File: config.mk
export PLATFORM = asap7
export DESIGN_NAME = error_queue_dispatcher
export DESIGN_NICKNAME = d
export VERILOG_FILES = /design/src/rtl/error_queue_dispatcher.sv
export SDC_FILE = /design/constraint.sdc
export NUM_CORES = 1
export LEC_CHECK = 0
export BUFFER_PORTS_ARGS = -buffer_cell BUFx2_ASAP7_75t_R
export CORE_ASPECT_RATIO = 1.2
export CORE_MARGIN = 1
export CORE_UTILIZATION = 35
export CORNER = BC
export CTS_CLUSTER_SIZE = 28
export DETAILED_ROUTE_END_ITERATION = 16
export PLACE_DENSITY_LB_ADDON = 0.3
export SYNTH_ARGS = -nofsm -noshare
export SYNTH_HDL_FRONTEND = slang
export SYNTH_SLANG_ARGS = --single-unit
File: constraint.sdc
# times in ps, capacitances in fF
create_clock -name CLK -period 325 [get_ports CLK]
set_input_delay 48.75 -clock CLK [delete_from_list [all_inputs] [get_ports CLK]]
set_output_delay 48.75 -clock CLK [all_outputs]
set_load 0.5 [all_outputs]
File: src/rtl/error_queue_dispatcher.sv
// error_queue_dispatcher
//   Drains 64-bit error records from the error FIFO read interface and writes
//   each one into a circular queue in system memory through a single-beat
//   write port. Records arriving while the queue is full are still popped so
//   the FIFO never stalls, and they are counted as dropped. A coalesced
//   interrupt is raised on a record-count threshold or on an idle timeout.
//
//   Ports
//     CLK, RESET          clock; synchronous active-high reset
//     ENA                 enable; 0 stops new pops (a record in flight completes)
//     QBASE               queue base (64-bit-word address), sampled per record
//     SW_TAIL, TAIL_STB   software tail index and its load strobe
//     EVALID, ECD, ERD    FIFO valid, record, pop strobe
//     MEM_ACT, MEM_NEXT   write request / write accepted
//     MEM_ADDR, MEM_DATA  write address (QBASE + HEAD) and record
//     HEAD                next queue index to be written
//     IRQ, IRQ_ACK        level interrupt and its acknowledge
//     OVF_CNT             saturating dropped-record count
module error_queue_dispatcher #(
    parameter int unsigned QLOG2   = 8,
    parameter int unsigned THRESH  = 8,
    parameter int unsigned TIMEOUT = 1024
) (
    input  logic             CLK,
    input  logic             RESET,
    input  logic             ENA,
    input  logic [31:0]      QBASE,
    input  logic [QLOG2-1:0] SW_TAIL,
    input  logic             TAIL_STB,
    input  logic             EVALID,
    input  logic [63:0]      ECD,
    output logic             ERD,
    output logic             MEM_ACT,
    input  logic             MEM_NEXT,
    output logic [31:0]      MEM_ADDR,
    output logic [63:0]      MEM_DATA,
    output logic [QLOG2-1:0] HEAD,
    output logic             IRQ,
    input  logic             IRQ_ACK,
    output logic [15:0]      OVF_CNT
);

    localparam logic [15:0] THRESH_W = 16'(THRESH);
    localparam logic [15:0] TMR_LAST = 16'(TIMEOUT - 1);

    typedef enum logic [1:0] {IDLE, POP, WRITE, DROP} state_t;

    state_t           state;
    logic [QLOG2-1:0] tail;
    logic [15:0]      pend;
    logic [15:0]      tmr;

    logic [QLOG2-1:0] head_inc;
    logic             full;
    logic             write_done;
    logic             irq_set;

    // Natural QLOG2-bit wrap gives the modulo-depth increment.
    assign head_inc   = HEAD + 1'b1;
    assign full       = (head_inc == tail);
    assign write_done = (state == WRITE) && MEM_NEXT;
    assign irq_set    = (pend >= THRESH_W) || ((pend != '0) && (tmr == TMR_LAST));

    // Pop strobe is gated by EVALID so a vanished record is never consumed.
    assign ERD = (state == POP) && EVALID;

    always_ff @(posedge CLK) begin
        if (RESET) begin
            state    <= IDLE;
            MEM_ACT  <= 1'b0;
            MEM_ADDR <= '0;
            MEM_DATA <= '0;
            HEAD     <= '0;
            tail     <= '0;
            IRQ      <= 1'b0;
            OVF_CNT  <= '0;
            pend     <= '0;
            tmr      <= '0;
        end else begin
            if (TAIL_STB) begin
                tail <= SW_TAIL;
            end

            case (state)
                IDLE: begin
                    if (ENA && EVALID) begin
                        state <= POP;
                    end
                end
                POP: begin
                    // MEM_DATA doubles as the record holding register.
                    if (!EVALID) begin
                        state <= IDLE;
                    end else if (full) begin
                        state <= DROP;
                    end else begin
                        state    <= WRITE;
                        MEM_ACT  <= 1'b1;
                        MEM_ADDR <= QBASE + 32'(HEAD);
                        MEM_DATA <= ECD;
                    end
                end
                WRITE: begin
                    if (MEM_NEXT) begin
                        MEM_ACT <= 1'b0;
                        HEAD    <= head_inc;
                        state   <= IDLE;
                    end
                end
                DROP: begin
                    if (OVF_CNT != '1) begin
                        OVF_CNT <= OVF_CNT + 16'd1;
                    end
                    state <= IDLE;
                end
                default: state <= IDLE;
            endcase

            // Acknowledge dominates a simultaneous set; a write landing in the
            // ack cycle starts the new pending count at one.
            if (IRQ_ACK) begin
                IRQ  <= 1'b0;
                pend <= write_done ? 16'd1 : 16'd0;
                tmr  <= '0;
            end else begin
                if (irq_set) begin
                    IRQ <= 1'b1;
                end
                if (write_done) begin
                    if (pend != '1) begin
                        pend <= pend + 16'd1;
                    end
                    tmr <= '0;
                end else if ((pend != '0) && (state == IDLE) && (tmr != TMR_LAST)) begin
                    tmr <= tmr + 16'd1;
                end
            end
        end
    end

endmodule
==> impl_metrics.env, run 1 <==
export IMPL_start_util_pct=35.4
export IMPL_leakagePower_nw=98.5
export IMPL_r2r_start="HEAD[3]"
export IMPL_max_slew_margin_pct=70.6
export IMPL_n_fill_cell=1740
export IMPL_r2r_end="MEM_ADDR[11]"
export IMPL_reg2reg_depth=8
export IMPL_firstDrtPassIters=3
export IMPL_core_area_um2=333
export IMPL_clock_path_buffers=2
export IMPL_wl_m4_um=255
export IMPL_synth_compound_area_share_pct=19.0
export IMPL_top_usage_layer="M2"
export IMPL_crit_path_start="HEAD[3]"
export IMPL_globalplace_congestion=0.547
export IMPL_ir_worst_vdd_mv=6.54
export IMPL_finalSetupViolCount=0
export IMPL_hpwl_mm=2.02
export IMPL_drive_above_1_share_pct=51.5
export IMPL_rows=74
export IMPL_synthTopCellsByArea="DFFHQNx1 41%, OA211x2 9.3%, XNOR2x2 6.1%"
export IMPL_drv_slew=0
export IMPL_syn_num_nets=1014
export IMPL_wl_per_cell_um=2.04
export IMPL_post_dp_cell_area_um2=137
export IMPL_syn_inst=902
export IMPL_grt_pass1_vias=8143
export IMPL_crit_arrival_ps=355
export IMPL_drc=0
export IMPL_reg2reg_setup_slack_ps=25
export IMPL_die_area_um2=415
export IMPL_synth_area_um2=118
export IMPL_cts_sinks=164
export IMPL_fin_nets=1237
export IMPL_holdPathEnd="tail[7]"
export IMPL_synth_xor_area_share_pct=8.58
export IMPL_vias_per_cell=6.70
export IMPL_cp_start_kind="register"
export IMPL_p_per_area_nw_per_um2=12100
export IMPL_worst_hold_path_type="in -> reg"
export IMPL_fmax_mhz=3330
export IMPL_final_cell_mix="240 x BUFx2, 164 x DFFHQNx1, 134 x INVx1, 94 x OA211x2, 79 x OR2x2"
export IMPL_wl_mm=2.62
export IMPL_ys_ff_latch=164
export IMPL_hold_start="SW_TAIL[7]"
export IMPL_grt_max_degree=60
export IMPL_finalSetupTns_ps=0
export IMPL_final_cells=1285
export IMPL_clk_latency_ps=65
export IMPL_worst_path_max_fanout=23
export IMPL_final_common_cell="BUFx2"
export IMPL_grtUsagem3_pct=14.5
export IMPL_maxCapViolCount=0
export IMPL_gr_usage_m2_pct=17.4
export IMPL_drt_iter0_drc=272
export IMPL_finalHoldViolations=0
export IMPL_m4_usage_pct=2.85
export IMPL_grt_first_pass_wirelength_mm=4.08
export IMPL_yosys_area_share_adder_pct=0.396
export IMPL_endpoint_kind="register"
export IMPL_cts_tree="done"
export IMPL_die_y_um=22.1
export IMPL_worst_ep_required_time_ps=380
export IMPL_grt_ovfl_total=0
export IMPL_ys_warn_count=1
export IMPL_root_buffer="BUFx4"
export IMPL_cts_resized_gates=0
export IMPL_worstMarginPinSlew_ps=94.2
export IMPL_post_route_min_period_ps=300
export IMPL_hold_depth=2
export IMPL_yosys_area_share_simple_pct=22.7
export IMPL_synth_largest_area_cell="DFFHQNx1"
export IMPL_routed_wl_m3_mm=1.19
export IMPL_yosysTopAreaCellShare_pct=40.6
export IMPL_diodes=0
export IMPL_avgSynthCellArea_um2=0.131
export IMPL_fin_area_um2=143
export IMPL_port_buffers=233
export IMPL_drt_antenna_violating_nets=0
export IMPL_dp_cells=1248
export IMPL_vias=8605
export IMPL_numCtsBuffers=17
export IMPL_clk_pin_slew_ps=12
export IMPL_synth_seq_area_share_pct=40.6
export IMPL_m2_length_mm=1.05
export IMPL_path_class="reg -> reg"
export IMPL_outcome="finished clean"
export IMPL_htreeDepth=4
export IMPL_fin_crit_sh_pct=92.4
export IMPL_syn_to_final_growth_pct=21.6
export IMPL_synth_comb_area_leader="simple AND/OR/NAND/NOR gates"
export IMPL_holdWs_ps=5.00
export IMPL_pin_count=234
export IMPL_grt_setup_unrepaired="no"
export IMPL_fp_dieW_um=18.8
export IMPL_finalClockSkew_ps=4.28
export IMPL_post_synth_num_cell_types=37
export IMPL_grt_usage_pct=7.67
==> worst max path at each step <==
stage                              end  slack (ps)  cells after the start
after detailed placement   MEM_ADDR[2]          26                      8
final                     MEM_ADDR[11]          25                      8
after global placement     MEM_ADDR[3]          31                      8
after CTS                  MEM_ADDR[4]          30                      8
after global routing      MEM_DATA[22]          19                      8
after floorplan           MEM_DATA[59]          40                      8
==> cell type report <==
cell class | instances | area, um2 | area share [%]
Tap cell | 148 | 4.32 | 3.01
Inverter | 136 | 5.98 | 4.17
Timing Repair Buffer | 254 | 19.1 | 13.4
Clock inverter | 6 | 0.991 | 0.692
Multi-Input combinational cell | 552 | 59.8 | 41.7
Sequential cell | 164 | 47.8 | 33.4
Clock buffer | 25 | 5.25 | 3.66
==> per-layer routing <==
metal  vias to the layer above  share of wire (%)
M6                           0                  0
M2                        4540                 40
M4                         133                9.7
M3                         448                 45
M7                           -                  0
M1                        3484                  -
M5                           0                5.2
==> sequential cells by signal, summed over array words and instances (netlist names) <==
signal    flops
state         2
tail          8
IRQ           1
HEAD          8
OVF_CNT      16
MEM_ADDR     32
MEM_DATA     64
tmr          16
MEM_ACT       1
pend         16
==> power by group <==
group / internal (mW) / total, mW / leakage (nW) / switching, mW
logic: 0.0915 / 0.166 / 66.1 / 0.0744
clock network: 0.466 / 0.776 / 5.47 / 0.310
registers: 0.789 / 0.798 / 27.0 / 0.00894
==> Yosys cell counts, drive strengths merged <==
master	instances
INV	136
NOR2	11
MAJ	2
AO31	3
AND3	44
OR3	33
AOI22	1
AO211	1
AND5	8
OAI21	21
AOI211	2
AND2	33
AO21	21
OR4	12
AOI21	19
AND4	26
XOR2	17
AO221	1
AO32	1
OR2	79
OR5	8
OA21	22
AO22	6
XNOR2	46
FA	1
NOR3	1
BUF	50
NAND2	37
DFFHQN	164
NAND3	1
OA211	94
OA221	1
==> through the flow <==
stage	utilization [%]	setup WS (ps)	power (mW)
after global routing	43.0	19.1	1.78
after global placement	41.0	30.9	0.987
after CTS	42.9	29.8	1.75
after detailed placement	41.0	26.3	0.988
after floorplan	-	40.2	0.924
final	43.0	24.6	1.74
==> cells by family (layout without fill, tap and decap cells) <==
kind of cell	after synthesis	count (layout)
AOI/OAI and AO/OA	193	193
xor gates and xnor gates	63	63
adders and majority gates	3	3
buffers and inverters	186	421
DFF	164	164
and+or+nand+nor	293	293
==> critical path, stage by stage, from the launching register on <==
cell      delay, ps
DFFHQNx1         47
OR4x2            44
NOR2x1           18
XNOR2x2          28
OR5x1            43
OA21x2           40
BUFx6f           28
NAND2x1          14
OA211x2          20
==> what timing repair did <==
item / CTS / global route
hold buffers: 3 / 3
endpoints found under the hold margin: 3 / 3
setup buffers: 0 / 0
(Power assumes the default switching activity.)
==> inputs of run 2 (changes only) <==
clock period = 245 ps   (was 325 ps; I/O delays follow)
==> impl_metrics.env, run 2 (synthesized netlist as in run 1, its figures left out) <==
export IMPL_start_util_pct=35.4
export IMPL_leakagePower_nw=114
export IMPL_post_route_min_period_ps=263
export IMPL_hold_start="RESET"
export IMPL_p_per_area_nw_per_um2=15200
export IMPL_grt_pass1_vias=8645
export IMPL_clk_latency_ps=65
export IMPL_core_area_um2=333
export IMPL_numCtsBuffers=17
export IMPL_pin_count=234
export IMPL_pwr_share_clk_pct=43.9
export IMPL_drt_iter0_drc=218
export IMPL_die_y_um=22.1
export IMPL_switching_share_pct=23.1
export IMPL_firstDrtPassIters=4
export IMPL_combPwrFrac_pct=10.7
export IMPL_syn_to_final_growth_pct=30.2
export IMPL_worstMarginPinSlew_ps=127
export IMPL_grt_usage_pct=8.27
export IMPL_final_common_cell="BUFx2"
export IMPL_outcome="finished with violations"
export IMPL_final_cell_mix="266 x BUFx2, 162 x DFFHQNx1, 134 x INVx1, 94 x OA211x2, 79 x OR2x2"
export IMPL_fp_dieW_um=18.8
export IMPL_max_slew_margin_pct=60.5
export IMPL_port_buffers=233
export IMPL_finalSetupViolCount=97
export IMPL_grt_setup_unrepaired="yes"
export IMPL_top_regs="MEM_DATA: 64 flops, MEM_ADDR: 32 flops"
export IMPL_crit_path_start="HEAD[0]"
export IMPL_dp_cells=1310
export IMPL_path_class="reg -> reg"
export IMPL_finalClockSkew_ps=4.39
export IMPL_ir_worst_vdd_mv=9.88
export IMPL_wl_mm=2.89
export IMPL_violations="negative setup slack"
export IMPL_fin_ws_ps=-18.3
export IMPL_cts_sinks=164
export IMPL_fin_nets=1344
export IMPL_diodes=0
export IMPL_post_dp_cell_area_um2=142
export IMPL_wl_per_cell_um=2.08
export IMPL_fmax_mhz=3800
export IMPL_rows=74
export IMPL_power_switching_mw=0.539
export IMPL_power_internal_mw=1.79
export IMPL_maxCapViolCount=0
export IMPL_globalplace_congestion=0.549
export IMPL_drv_slew=0
export IMPL_final_cells=1392
export IMPL_vias_per_cell=6.58
export IMPL_clk_pin_slew_ps=13
export IMPL_fin_area_um2=154
export IMPL_htreeDepth=4
export IMPL_cts_tree="done"
export IMPL_reg2reg_depth=9
export IMPL_hpwl_mm=2.11
export IMPL_die_area_um2=415
export IMPL_endpoint_kind="register"
export IMPL_r2r_end="MEM_DATA[19]"
export IMPL_crit_arrival_ps=318
export IMPL_grt_max_degree=86
export IMPL_crit_end="MEM_DATA[19]"
export IMPL_cp_start_kind="register"
export IMPL_top_register="MEM_DATA"
export IMPL_worst_path_max_fanout=8
export IMPL_worst_hold_path_type="in -> reg"
export IMPL_reg2reg_setup_slack_ps=-18
export IMPL_pwr_share_seq_pct=45.4
export IMPL_r2r_start="HEAD[0]"
export IMPL_grt_first_pass_wirelength_mm=4.34
export IMPL_drive_above_1_share_pct=56.1
export IMPL_drc=0
export IMPL_finalSetupTns_ps=-1435
export IMPL_n_fill_cell=1749
export IMPL_fin_crit_sh_pct=107
export IMPL_vias=9163
export IMPL_largest_register_ffs=64
export IMPL_drt_antenna_violating_nets=0
export IMPL_finalHoldViolations=0
export IMPL_root_buffer="BUFx4"
export IMPL_clock_path_buffers=2
export IMPL_worst_ep_required_time_ps=299
export IMPL_grt_ovfl_total=0
[run 2: timing repair]
item,in CTS,in global routing
setup buffers,9,6
gates cloned,4,4
resized for setup,11,21
endpoints found under the hold margin,28,2
hold buffers,29,2
pin swaps,4,10
endpoints found under the setup margin,97,98
[run 2: area by class of cell]
| cell class | count | area [um2] | area share, % |
|---|---|---|---|
| Inverter | 136 | 5.99 | 3.90 |
| Tap cell | 148 | 4.32 | 2.81 |
| Timing Repair Buffer | 360 | 29.4 | 19.2 |
| Sequential cell | 164 | 47.9 | 31.2 |
| Clock buffer | 24 | 5.10 | 3.32 |
| Multi-Input combinational cell | 553 | 60.2 | 39.2 |
| Clock inverter | 7 | 0.656 | 0.427 |
[run 2: stage by stage]
step	hold slack, ps	util, %	power, mW	setup WS (ps)
6_report	5.68	46.1	2.33	-18.3
2_1_floorplan	36.9	-	1.23	-27.2
4_1_cts	2.24	45.5	2.34	-15.2
3_5_place_dp	39.5	42.7	1.32	-26.0
5_1_grt	0.515	46.1	2.39	-24.6
3_3_place_gp	39.4	42.7	1.32	-22.4
[run 2: worst min path at each step]
| stage | cells past startpoint | slack (ps) | to |
|---|---|---|---|
| 2_1_floorplan | 1 | 37 | state[0] |
| 4_1_cts | 3 | 2 | MEM_ADDR[31] |
| 5_1_grt | 3 | 0.5 | tail[7] |
| 3_5_place_dp | 1 | 39 | OVF_CNT[15] |
| 6_report | 3 | 6 | MEM_ADDR[0] |
| 3_3_place_gp | 1 | 39 | OVF_CNT[15] |
[run 2: power by group through the flow]
stage / Clock (mW) / Sequential, mW / Combinational, mW
final: 1.02 / 1.06 / 0.249
after global routing: 1.07 / 1.06 / 0.262
after CTS: 1.04 / 1.06 / 0.244
after detailed placement: 0 / 1.09 / 0.228
after global placement: 0 / 1.09 / 0.227
after floorplan: 0 / 1.09 / 0.138
[run 2: worst max-delay path: stages, from the launching register on]
cell,delay [ps]
DFFHQNx2,45
OR4x2,40
NOR2x2,11
XNOR2x2,25
OR5x1,42
OAI21x1,15
BUFx6f,19
BUFx4f,19
OR2x2,16
OA211x2,19
[run 2: layer usage]
layer / routed length [um] / vias up / global-route usage [%]
M7: 0 / - / 0
M6: 0 / 0 / 0
M5: 126 / 2 / 3.04
M4: 269 / 132 / 3.18
M3: 1350 / 419 / 15.9
M2: 1150 / 4910 / 18.5
M1: - / 3700 / -
